## src/rtl/uart_start_detect_if.sv

```systemverilog
// Signal bundle between the UART receive path and the start-bit detector.
// The receiver (master) drives the line and control inputs; the detector (slave) reports.
interface uart_start_detect_if;
  logic rx_in;
  logic baud_tick;
  logic enable;
  logic busy;
  logic sbitdet;
  logic false_start;
  logic rx_sync;
  logic det_active;

  modport master (
    output rx_in, baud_tick, enable, busy,
    input  sbitdet, false_start, rx_sync, det_active
  );

  modport slave (
    input  rx_in, baud_tick, enable, busy,
    output sbitdet, false_start, rx_sync, det_active
  );
endinterface

```

## src/rtl/uart_start_detect.sv

```systemverilog
// UART start-bit detector: synchronises rx_in, finds the idle-to-start edge and
// confirms it with a 3-sample majority vote around mid-bit.
module uart_start_detect #(
  parameter int OVERSAMPLE  = 16,
  parameter int SYNC_STAGES = 2
) (
  input  logic                clk,
  input  logic                rst_n,
  uart_start_detect_if.slave  bus
);
  localparam int CNT_W   = $clog2(OVERSAMPLE);
  localparam int HALF    = OVERSAMPLE / 2;
  localparam int FLUSH_W = $clog2(SYNC_STAGES + 1);
  localparam logic [CNT_W-1:0]   C_SMP0  = CNT_W'(HALF - 2);
  localparam logic [CNT_W-1:0]   C_SMP1  = CNT_W'(HALF - 1);
  localparam logic [CNT_W-1:0]   C_SMP2  = CNT_W'(HALF);
  localparam logic [FLUSH_W-1:0] C_FLUSH = FLUSH_W'(SYNC_STAGES);

  typedef enum logic [1:0] {
    S_WAIT_IDLE = 2'd0,
    S_HUNT      = 2'd1,
    S_VERIFY    = 2'd2,
    S_HOLD      = 2'd3
  } state_t;

  function automatic logic f_majority_low(input logic [2:0] v);
    return (~v[0] & ~v[1]) | (~v[0] & ~v[2]) | (~v[1] & ~v[2]);
  endfunction

  logic [SYNC_STAGES-1:0] r_sync;
  logic                   r_rx_prev;
  logic [FLUSH_W-1:0]     r_flush_cnt;
  state_t                 r_state;
  logic [CNT_W-1:0]       r_tick_cnt;
  logic [2:0]             r_vote;
  logic                   r_sbitdet;
  logic                   r_false_start;
  logic                   r_det_active;

  state_t                 w_state_nxt;
  logic [CNT_W-1:0]       w_tick_cnt_nxt;
  logic [2:0]             w_vote_nxt;
  logic                   w_sbitdet_nxt;
  logic                   w_false_nxt;
  logic                   w_rx_sync;
  logic                   w_fall;
  logic                   w_primed;

  assign w_rx_sync = r_sync[SYNC_STAGES-1];
  assign w_fall    = r_rx_prev & ~w_rx_sync;
  // The reset value of the synchroniser is not a real line level; wait until rx_in has flushed through.
  assign w_primed  = (r_flush_cnt == C_FLUSH);

  always_ff @(posedge clk or negedge rst_n) begin
    if (!rst_n) begin
      r_sync      <= {SYNC_STAGES{1'b1}};
      r_rx_prev   <= 1'b1;
      r_flush_cnt <= {FLUSH_W{1'b0}};
    end else begin
      r_sync    <= {r_sync[SYNC_STAGES-2:0], bus.rx_in};
      r_rx_prev <= w_rx_sync;
      if (!w_primed) begin
        r_flush_cnt <= r_flush_cnt + FLUSH_W'(1);
      end else begin
        r_flush_cnt <= r_flush_cnt;
      end
    end
  end

  always_ff @(posedge clk or negedge rst_n) begin
    if (!rst_n) begin
      r_state <= S_WAIT_IDLE;
    end else begin
      r_state <= w_state_nxt;
    end
  end

  always_comb begin
    w_state_nxt    = r_state;
    w_tick_cnt_nxt = r_tick_cnt;
    w_vote_nxt     = r_vote;
    w_sbitdet_nxt  = 1'b0;
    w_false_nxt    = 1'b0;
    if (!bus.enable) begin
      w_state_nxt    = S_WAIT_IDLE;
      w_tick_cnt_nxt = {CNT_W{1'b0}};
    end else begin
      case (r_state)
        S_WAIT_IDLE: begin
          if (w_primed && w_rx_sync) begin
            w_state_nxt = S_HUNT;
          end else begin
            w_state_nxt = S_WAIT_IDLE;
          end
        end
        S_HUNT: begin
          if (w_fall && !bus.busy) begin
            w_state_nxt    = S_VERIFY;
            w_tick_cnt_nxt = {CNT_W{1'b0}};
            w_vote_nxt     = 3'b000;
          end else begin
            w_state_nxt = S_HUNT;
          end
        end
        S_VERIFY: begin
          if (bus.baud_tick) begin
            w_tick_cnt_nxt = r_tick_cnt + CNT_W'(1);
            if (r_tick_cnt == C_SMP0) begin
              w_vote_nxt[0] = w_rx_sync;
            end else if (r_tick_cnt == C_SMP1) begin
              w_vote_nxt[1] = w_rx_sync;
            end else if (r_tick_cnt == C_SMP2) begin
              // Last sample joins the vote directly so the verdict lands one clk after it.
              w_vote_nxt[2]  = w_rx_sync;
              w_tick_cnt_nxt = {CNT_W{1'b0}};
              if (f_majority_low({w_rx_sync, r_vote[1:0]})) begin
                w_sbitdet_nxt = 1'b1;
                w_state_nxt   = S_HOLD;
              end else begin
                w_false_nxt = 1'b1;
                w_state_nxt = S_HUNT;
              end
            end else begin
              w_vote_nxt = r_vote;
            end
          end else begin
            w_tick_cnt_nxt = r_tick_cnt;
          end
        end
        S_HOLD: begin
          if (!bus.busy && w_rx_sync) begin
            w_state_nxt = S_HUNT;
          end else begin
            w_state_nxt = S_HOLD;
          end
        end
        default: begin
          w_state_nxt = S_WAIT_IDLE;
        end
      endcase
    end
  end

  always_ff @(posedge clk or negedge rst_n) begin
    if (!rst_n) begin
      r_tick_cnt    <= {CNT_W{1'b0}};
      r_vote        <= 3'b000;
      r_sbitdet     <= 1'b0;
      r_false_start <= 1'b0;
      r_det_active  <= 1'b0;
    end else begin
      r_tick_cnt    <= w_tick_cnt_nxt;
      r_vote        <= w_vote_nxt;
      r_sbitdet     <= w_sbitdet_nxt;
      r_false_start <= w_false_nxt;
      r_det_active  <= (w_state_nxt == S_VERIFY);
    end
  end

  assign bus.sbitdet     = r_sbitdet;
  assign bus.false_start = r_false_start;
  assign bus.rx_sync     = w_rx_sync;
  assign bus.det_active  = r_det_active;
endmodule

```

## src/flat_wrapper.sv

```systemverilog
// flat-port wrapper written by rule: the top's interface ports become plain ports
module uart_start_detect_flat 
#(
  parameter int OVERSAMPLE  = 16,
  parameter int SYNC_STAGES = 2
)
  (clk, rst_n, bus_rx_in, bus_baud_tick, bus_enable, bus_busy, bus_sbitdet, bus_false_start, bus_rx_sync, bus_det_active);
  uart_start_detect_if bus_i ();
  input  logic clk;
  input  logic rst_n;
  input wire logic [$bits(bus_i.rx_in)-1:0] bus_rx_in;
  input wire logic [$bits(bus_i.baud_tick)-1:0] bus_baud_tick;
  input wire logic [$bits(bus_i.enable)-1:0] bus_enable;
  input wire logic [$bits(bus_i.busy)-1:0] bus_busy;
  output wire logic [$bits(bus_i.sbitdet)-1:0] bus_sbitdet;
  output wire logic [$bits(bus_i.false_start)-1:0] bus_false_start;
  output wire logic [$bits(bus_i.rx_sync)-1:0] bus_rx_sync;
  output wire logic [$bits(bus_i.det_active)-1:0] bus_det_active;
  assign bus_i.rx_in = bus_rx_in;
  assign bus_i.baud_tick = bus_baud_tick;
  assign bus_i.enable = bus_enable;
  assign bus_i.busy = bus_busy;
  assign bus_sbitdet = bus_i.sbitdet;
  assign bus_false_start = bus_i.false_start;
  assign bus_rx_sync = bus_i.rx_sync;
  assign bus_det_active = bus_i.det_active;
  uart_start_detect #(.OVERSAMPLE(OVERSAMPLE), .SYNC_STAGES(SYNC_STAGES)) u_core (.clk(clk), .rst_n(rst_n), .bus(bus_i));
endmodule
```

## config.mk

```make
export PLATFORM = ihp-sg13g2
export DESIGN_NAME = uart_start_detect_flat
export DESIGN_NICKNAME = d
export VERILOG_FILES = /design/src/rtl/uart_start_detect_if.sv /design/src/rtl/uart_start_detect.sv /design/src/flat_wrapper.sv
export SDC_FILE = /design/constraint.sdc
export NUM_CORES = 1
export LEC_CHECK = 0
export ABC_AREA = 1
export BUFFER_PORTS_ARGS = -buffer_cell sg13g2_buf_4
export CORE_MARGIN = 24
export CORE_UTILIZATION = 32
export DETAILED_ROUTE_END_ITERATION = 8
export SYNTH_ARGS = -nofsm -noshare
export SYNTH_HDL_FRONTEND = slang
export SYNTH_SLANG_ARGS = --single-unit
```

## constraint.sdc

```tcl
create_clock -name clk -period 1.1 [get_ports clk]
set_input_delay 0.055 -clock clk [delete_from_list [all_inputs] [get_ports clk]]
set_output_delay 0.055 -clock clk [all_outputs]
set_load 0.05 [all_outputs]
```

==> qor.csv, run 1 <==
metric,value,unit
reg2reg_slack,0.19,ns
first_pass_iters,2,
crit_path_frequent_cell,nand3_1,
yosysWarnings,1,
clockBufferDepth,2,
drtIter0Drc,11,
pwr-share-clk,19.3,%
detail-route-antenna-nets,0,
area_delta_synth_final,14.7,%
cts_buffers,5,
worstPathCellList,inv_4 -> nor2_2 -> nand3_1 -> nand3_1 -> nand2_1 -> o21ai_1,
maxCapViolCount,0,
synth_area,0.00141,mm²
synthTopCellsByArea,"dfrbpq_1 56%, nand2_1 9.8%, nor2_1 7.2%",
criticalPathCategory,reg2reg,
portBuffers,9,
drv_fanout,0,
rsz0062_at_grt,no,
setup-tns-final,0,ns
clock_sinks,16,
arrival,0.94,ns
clock_latency,0.18,ns
fill_cells,271,
synth.distinct_cells,16,
fmax,1100,MHz
critPathRequiredTime,1.14,ns
p_int,0.000914,W
powerDensity,671,mW/mm²
grt_remaining_overflow,0,
seq_area_frac_synth,55.7,%
skew,0.00189,ns
run_status,"complete, no violations",
slowest_delay,0.21,ns
grt_usage,2.63,%
path_clk_slew,0.05,ns
fin_cells,110,
nWellTaps,0,
period_needed,0.905,ns
relSlewSlack,91.0,%
ir_worst_vdd,2.50,mV
metal2_length,1.12,mm
endpoint_kind,flip-flop,
syn_area_per_cell,15.1,µm²
die_x,114,µm
wl_per_cell,19.7,µm
ctsRootBufferMaster,buf_2,
finalHoldViolations,0,
num_vias,612,
grt_max_degree,9,
dr_wl_metal4,0,µm
vias_per_cell,5.56,
ys.flop_type,dfrbpq_1,
top_layer,Metal3,
nets,118,
multi_input_area,544,µm²
rows,16,
yosysMostFrequentCell,nand2_1,
cts_tree,built,
synth_top_area_share,55.7,%
htreeDepth,2,
die_h,114,µm
combPwrFrac,6.2,%
slew_viol_final,0,
synth-seq-cells,16,
antenna_found_initial,0,
io_pins,10,
p_total,0.00108,W
wl_metal3,1.05,mm
max_slew.worst_pin.slew,0.225,ns
setup_viol,0,
start_kind,flip-flop,
switching_power,0.000167,W
dieArea,0.0131,mm²
slowest_stage,dfrbpq_1,
gp_congestion,0.461,
grt_pass1_wl,3.52,mm
drive_above_1_share,20.0,%
cts_resized,0,
drc,0,
hold_slack,0.0451,ns
synth_commonest_cells,"19 x nand2_1, 16 x dfrbpq_1, 14 x nor2_1, 11 x inv_1, 9 x nand3_1",
seqCellArea,784,µm²
initial_core_util,35.1,%
period_share,82.3,%
wirelength,2.17,mm
grt_pass1_vias,596,
worstPathMaxFanout,6,
core,0.00401,mm²
synth_nets,99,
p_leak,154,nW
seqPwrFrac,74.5,%
synth_area_leader_cell,dfrbpq_1,
power.share.switching,15.5,%
syn-instance-count,93,
hold_class,in2async,
num_antenna_cells,0,
placedCellCount,104,
place.detailed.hpwl,1.78,mm
[state kept, by name (all words and copies together) (netlist names)]
signal                  flops
u_core.bus.sbitdet          1
u_core.bus.false_start      1
u_core.bus.det_active       1
u_core.r_tick_cnt           4
u_core.r_rx_prev            1
u_core.r_sync               2
u_core.r_state              2
u_core.r_flush_cnt          2
u_core.r_vote               2
[power by group through the flow]
stage	registers (W)	logic, W	clock network [W]
floorplan	0.000816	0.0000333	0
global placement	0.000816	0.0000636	0
detailed placement	0.000817	0.0000648	0
CTS	0.000806	0.0000675	0.000214
global route	0.000807	0.0000744	0.000235
finish	0.000806	0.0000666	0.000209
[worst paths after layout]
check                                   from  depth (start not counted)                    end
setup / recovery           u_core.r_state[0]                          6   u_core.r_tick_cnt[2]
hold / removal                         rst_n                          1     u_core.bus.sbitdet
setup reg to reg           u_core.r_state[0]                          6   u_core.r_tick_cnt[2]
hold reg to reg             u_core.r_sync[0]                          0       u_core.r_sync[1]
max in group asynchronous              rst_n                          2  u_core.bus.det_active
min in group clk                  bus_enable                          3       u_core.r_vote[1]
[stage by stage]
step	setup slack, ns	util (%)	area (µm²)
after floorplan	0.311	-	1410
after global placement	0.217	38.7	1550
after detailed placement	0.209	38.7	1550
after CTS	0.181	40.3	1610
after global routing	0.128	40.3	1610
final	0.195	40.3	1610
[worst max-delay path, delay by kind of cell, from the launching register on]
family          cells  cell delay [ns]
buf+inv             1             0.04
simple gates        4             0.46
compound gates      1             0.06
flops               1             0.21
[cells by family (layout without fill, tap and decap cells)]
logic type                count (synthesis)  in the layout  synth area share (%)
DFF                                      16             16                  55.7
buffers and inverters                    13             30                  5.55
xor gates and xnor gates                  1              1                  1.03
and+or+nand+nor                          55             55                  32.5
AOI/OAI and AO/OA                         8              8                  5.16
[timing repair]
item,4_1_cts,5_1_grt
hold buffers,1,0
setup buffers,0,0
endpoints found under the hold margin,1,0
[metal layers]
layer	vias up	global-route usage [%]
Metal5	-	0
Metal4	0	0
Metal3	0	4.59
Metal2	272	6.09
Metal1	340	-
[cell type report]
type / count / share of cell area [%]
inverters: 13 / 4.84
clock buffers: 5 / 2.81
repair buffers: 12 / 10.0
flip-flops and latches: 16 / 48.6
multi-input cells: 64 / 33.7
[layout by cell type, fill, tap and decap left out]
cell            n
o21ai_1         3
nand3_1         9
a21oi_1         5
buf_4           9
nand2_1        19
nor2b_1         1
buf_1           2
inv_2           1
nand4_1         2
dlygate4sd3_1   1
buf_2           5
nor2_1         14
nand3b_1        1
nand2_2         3
nand2b_1        3
nor2_2          3
inv_1          11
inv_4           1
dfrbpq_1       16
xor2_1          1
(Power assumes the default switching activity.)
==> run 2: changes to the inputs <==
==> constraint.sdc (replaced) <==
create_clock -name clk -period 0.84 [get_ports clk]
set_input_delay 0.042 -clock clk [delete_from_list [all_inputs] [get_ports clk]]
set_output_delay 0.042 -clock clk [all_outputs]
set_load 0.05 [all_outputs]
==> qor.csv, run 2 (same netlist as run 1, synthesis figures left out) <==
metric,value,unit
switching_power,0.000221,W
place.detailed.hpwl,1.68,mm
path_clk_slew,0.04,ns
max_slew.worst_pin.slew,0.224,ns
clock_latency,0.18,ns
nets,129,
wirelength,2.23,mm
core,0.00401,mm²
first_pass_iters,4,
arrival,0.89,ns
fill_cells,253,
hold_class,in2async,
hold_slack,0.0391,ns
grt_pass1_vias,647,
preCtsSetupSlack,-0.0136,ns
endpoint_kind,flip-flop,
fin_ws,0.00402,ns
wl_per_cell,18.4,µm
finalHoldViolations,0,
num_antenna_cells,0,
relSlewSlack,91.0,%
r2r_end,u_core.r_tick_cnt[3],
powerDensity,821,mW/mm²
rr_startpoint,u_core.r_state[0],
combPwrFrac,7.0,%
criticalPathCategory,reg2reg,
setup_viol,0,
crit_end,u_core.r_tick_cnt[3],
startpoint,u_core.r_state[0],
power.share.switching,15.5,%
rows,16,
worstPathMaxFanout,4,
largest_reg_flops,4,
largest_register,u_core.r_tick_cnt,
slew_viol_final,0,
period_share,99.5,%
drive_above_1_share,30.6,%
worstPathCellList,inv_4 -> nand2_2 -> inv_2 -> nand2_2 -> nand3_1 -> buf_1 -> o21ai_1,
p_int,0.00121,W
nWellTaps,0,
num_vias,634,
maxCapViolCount,0,
pwr-share-clk,18.8,%
drtIter0Drc,25,
critPathRequiredTime,0.89,ns
ctsRootBufferMaster,buf_2,
initial_core_util,35.1,%
drv_fanout,0,
grt_max_degree,9,
grt_pass1_wl,3.44,mm
final_cell_mix,"16 x nand2_1, 12 x dfrbpq_1, 11 x inv_1, 11 x nor2_1, 11 x buf_1",
area_delta_synth_final,23.9,%
rsz0062_at_grt,yes,
die_h,114,µm
fmax,1200,MHz
skew,0.00368,ns
io_pins,10,
die_x,114,µm
vias_per_cell,5.24,
ir_worst_vdd,10.4,mV
grt_remaining_overflow,0,
layout_commonest_cell,nand2_1,
p_leak,149,nW
run_status,"complete, no violations",
seqPwrFrac,74.2,%
dieArea,0.0131,mm²
detail-route-antenna-nets,0,
portBuffers,9,
antenna_found_initial,0,
fin_area,0.00174,mm²
wl_metal3,1.06,mm
crit_path_frequent_cell,nand2_2,
slowest_stage,dfrbpq_2,
clock_sinks,16,
start_kind,flip-flop,
slowest_delay,0.20,ns
cts_buffers,5,
cts_tree,built,
metal2_length,1.14,mm
dpl_cell_area,0.00159,mm²
grt_usage,2.59,%
gp_congestion,0.463,
period_needed,0.836,ns
htreeDepth,2,
drc,0,
ff2ff_path_depth,7,
dr_wl_metal4,25,µm
reg2reg_slack,0.004,ns
clockBufferDepth,2,
-- run 2: cell types whose count changed in the layout (fill, tap and decap cells not counted), moves of 3 or more --
cell | previous run | this run
buf_1 | 2 | 11
dfrbpq_1 | 16 | 12
nand2_1 | 19 | 16
nor2_2 | 3 | 6
dfrbpq_2 | 0 | 4
nor2_1 | 14 | 11
nand2_2 | 3 | 6
-- run 2: metrics by stage --
stage / total power (W) / cells / util [%] / setup TNS [ns]
6_report: 0.00143 / 121 / 43.5 / 0
5_1_grt: 0.00148 / 121 / 43.5 / -0.353
4_1_cts: 0.00143 / 118 / 41.8 / 0
3_5_place_dp: 0.00116 / 109 / 39.6 / -0.0198
3_3_place_gp: 0.00116 / 109 / 39.6 / 0
2_1_floorplan: 0.00111 / 93 / - / 0
-- run 2: worst max-delay path, delay by kind of cell, from the launching register on --
family                 cells  cell delay [ns]
AO/OA/AOI/OAI              1             0.09
buffers and inverters      3             0.19
flip-flops                 1             0.20
AND/OR/NAND/NOR            3             0.23
-- run 2: repair_timing --
item | 4_1_cts | 5_1_grt
setup buffers | 3 | 3
endpoints found under the setup margin | 3 | 11
endpoints found under the hold margin | 1 | 0
pin swaps | 1 | 5
resized for setup | 1 | 14
hold buffers | 1 | 0
-- run 2: per-layer routing --
layer	track usage (%)	vias up	share of wire [%]
Metal1	-	362	-
Metal2	5.64	266	51
Metal4	0	0	1.1
Metal3	4.79	6	48
Metal5	0	-	0
-- run 2: worst min-delay path by stage --
stage                    from                 end  slack (ns)  cells past startpoint
floorplan           bus_rx_in    u_core.r_sync[0]        0.09                      1
global placement    bus_rx_in    u_core.r_sync[0]        0.16                      2
detailed placement  bus_rx_in    u_core.r_sync[0]        0.16                      2
CTS                     rst_n  u_core.bus.sbitdet        0.03                      1
global route            rst_n  u_core.bus.sbitdet        0.01                      1
finish                  rst_n  u_core.bus.sbitdet        0.04                      1
-- run 2: layout make-up --
| cell class | count | area (µm²) | area share [%] |
|---|---|---|---|
| Timing Repair Buffer | 23 | 245 | 14.1 |
| Clock buffer | 5 | 45.4 | 2.60 |
| Inverter | 13 | 78.0 | 4.48 |
| Sequential cell | 16 | 791 | 45.4 |
| Multi-Input combinational cell | 64 | 582 | 33.4 |
-- run 2: power by group through the flow --
stage / clock, W / combinational (W) / sequential (W)
floorplan: 0 / 0.0000436 / 0.00107
global placement: 0 / 0.0000863 / 0.00107
detailed placement: 0 / 0.0000869 / 0.00107
CTS: 0.000280 / 0.0000928 / 0.00106
global route: 0.000311 / 0.000110 / 0.00106
finish: 0.000269 / 0.0000996 / 0.00106
==> run 3: changes to the inputs <==
--- a/config.mk
+++ b/config.mk
@@ -7,9 +7,13 @@
 export LEC_CHECK = 0
 export ABC_AREA = 1
 export BUFFER_PORTS_ARGS = -buffer_cell sg13g2_buf_4
+export CELL_PAD_IN_SITES_DETAIL_PLACEMENT = 0
+export CELL_PAD_IN_SITES_GLOBAL_PLACEMENT = 1
 export CORE_MARGIN = 24
 export CORE_UTILIZATION = 32
+export CTS_BUF_LIST = sg13g2_buf_4 sg13g2_buf_8
 export DETAILED_ROUTE_END_ITERATION = 8
+export PLACE_DENSITY_LB_ADDON = 0.1
 export SYNTH_ARGS = -nofsm -noshare
 export SYNTH_HDL_FRONTEND = slang
 export SYNTH_SLANG_ARGS = --single-unit
==> qor.csv, run 3 (same netlist as run 1, synthesis figures left out) <==
metric,value,unit
rr_startpoint,u_core.r_state[0],
clock_latency,0.18,ns
slew_viol_final,0,
ir_worst_vdd,8.30,mV
die_x,114,µm
portBuffers,9,
cts_buffers,5,
hold_slack,0.0488,ns
max_slew.worst_pin.slew,0.229,ns
use_metal3,4.96,%
drc,0,
worstPathMaxFanout,3,
criticalPathCategory,reg2reg,
clockBufferDepth,2,
path_clk_slew,0.03,ns
metal4_usage,0,%
ff2ff_path_depth,7,
num_antenna_cells,0,
finalHoldViolations,0,
grt_pass1_wl,3.96,mm
period_needed,0.862,ns
gp_congestion,0.462,
ctsRootBufferMaster,buf_4,
detail-route-antenna-nets,0,
endpoint_kind,flip-flop,
relSlewSlack,90.8,%
grt_pass1_vias,656,
reg2reg_slack,-0.02,ns
fin_ws,-0.0221,ns
r2r_end,u_core.bus.det_active,
fin_cells,122,
maxCapViolCount,0,
wl_per_cell,21.0,µm
antenna_found_initial,0,
core,0.00401,mm²
nWellTaps,0,
area_delta_synth_final,26.3,%
run_status,"finished, violations left",
place.detailed.hpwl,1.94,mm
setup_viol,2,
p_leak,146,nW
cts_tree,built,
clock_sinks,16,
vias_per_cell,5.25,
first_pass_iters,4,
grt_usage,3.00,%
fill_cells,256,
final_cell_mix,"16 x nand2_1, 14 x buf_4, 12 x buf_1, 11 x inv_1, 11 x dfrbpq_1",
drv_fanout,0,
largest_register,u_core.r_tick_cnt,
dieArea,0.0131,mm²
largest_reg_flops,4,
fmax,1160,MHz
skew,0.00321,ns
io_pins,10,
htreeDepth,2,
wirelength,2.57,mm
nets,130,
layout_commonest_cell,nand2_1,
critPathRequiredTime,0.90,ns
num_vias,641,
grt_busiest_layer,Metal2,
start_kind,flip-flop,
period_share,103,%
rows,16,
drive_above_1_share,31.1,%
arrival,0.93,ns
placedCellCount,109,
use_metal2,7.31,%
grt_max_degree,8,
drtIter0Drc,48,
initial_core_util,35.1,%
hold_class,in2async,
grt_remaining_overflow,0,
rsz0062_at_grt,yes,
violations,negative setup slack,
powerDensity,873,mW/mm²
die_h,114,µm
run 3: per-layer routing:
metal	vias up	routed length [µm]
Metal2	268	1390
Metal3	8	1140
Metal1	365	-
Metal5	-	0
Metal4	0	38
run 3: repair_timing:
| action | in CTS | in global routing |
|---|---|---|
| setup endpoints to repair | 4 | 11 |
| pin swaps | 1 | 9 |
| gates resized for setup | 1 | 14 |
| hold endpoints to repair | 1 | 0 |
| setup buffers | 1 | 6 |
| hold buffers | 1 | 0 |
run 3: how the worst max path moves through the flow:
stage	start	to	slack [ns]	cells after the start
after global routing	u_core.r_state[0]	u_core.bus.det_active	-0.08	7
after detailed placement	u_core.r_state[0]	u_core.r_tick_cnt[2]	-0.02	6
final	u_core.r_state[0]	u_core.bus.det_active	-0.02	7
after global placement	u_core.r_state[0]	u_core.r_tick_cnt[3]	0.004	6
after CTS	u_core.r_sync[1]	u_core.bus.det_active	0.003	5
after floorplan	u_core.r_sync[1]	u_core.bus.det_active	0.05	6
run 3: critical path, cell delays in order (launching register included):
cell and delay [ns]:
dfrbpq_2 0.20, inv_4 0.03, nor2_2 0.05, nand3_1 0.14, buf_2 0.13, nand3_1 0.07, nand2_2 0.07, nor2_2 0.06
run 3: final cells by class:
| cell class | instances | area [µm²] | share of cell area, % |
|---|---|---|---|
| Multi-Input combinational cell | 64 | 581 | 32.7 |
| Sequential cell | 16 | 793 | 44.6 |
| Inverter | 13 | 78.0 | 4.39 |
| Clock buffer | 5 | 72.6 | 4.09 |
| Timing Repair Buffer | 24 | 252 | 14.2 |
run 3: power breakdown:
group          switching (W)  total [W]  internal, W
Sequential         0.0000136    0.00107      0.00105
Clock               0.000166   0.000384     0.000218
Combinational      0.0000576   0.000102    0.0000441
run 3: stage by stage:
step | TNS, ns | util, % | total power, W | instance area, µm² | worst slack, ns
finish | -0.0247 | 44.3 | 0.00155 | 1780 | -0.0221
detailed placement | -0.0261 | 39.7 | 0.00116 | 1590 | -0.0187
global route | -0.453 | 44.3 | 0.00161 | 1780 | -0.0796
CTS | 0 | 42.1 | 0.00156 | 1690 | 0.00312
floorplan | 0 | - | 0.00111 | 1410 | 0.0506
global placement | 0 | 39.7 | 0.00116 | 1590 | 0.00351
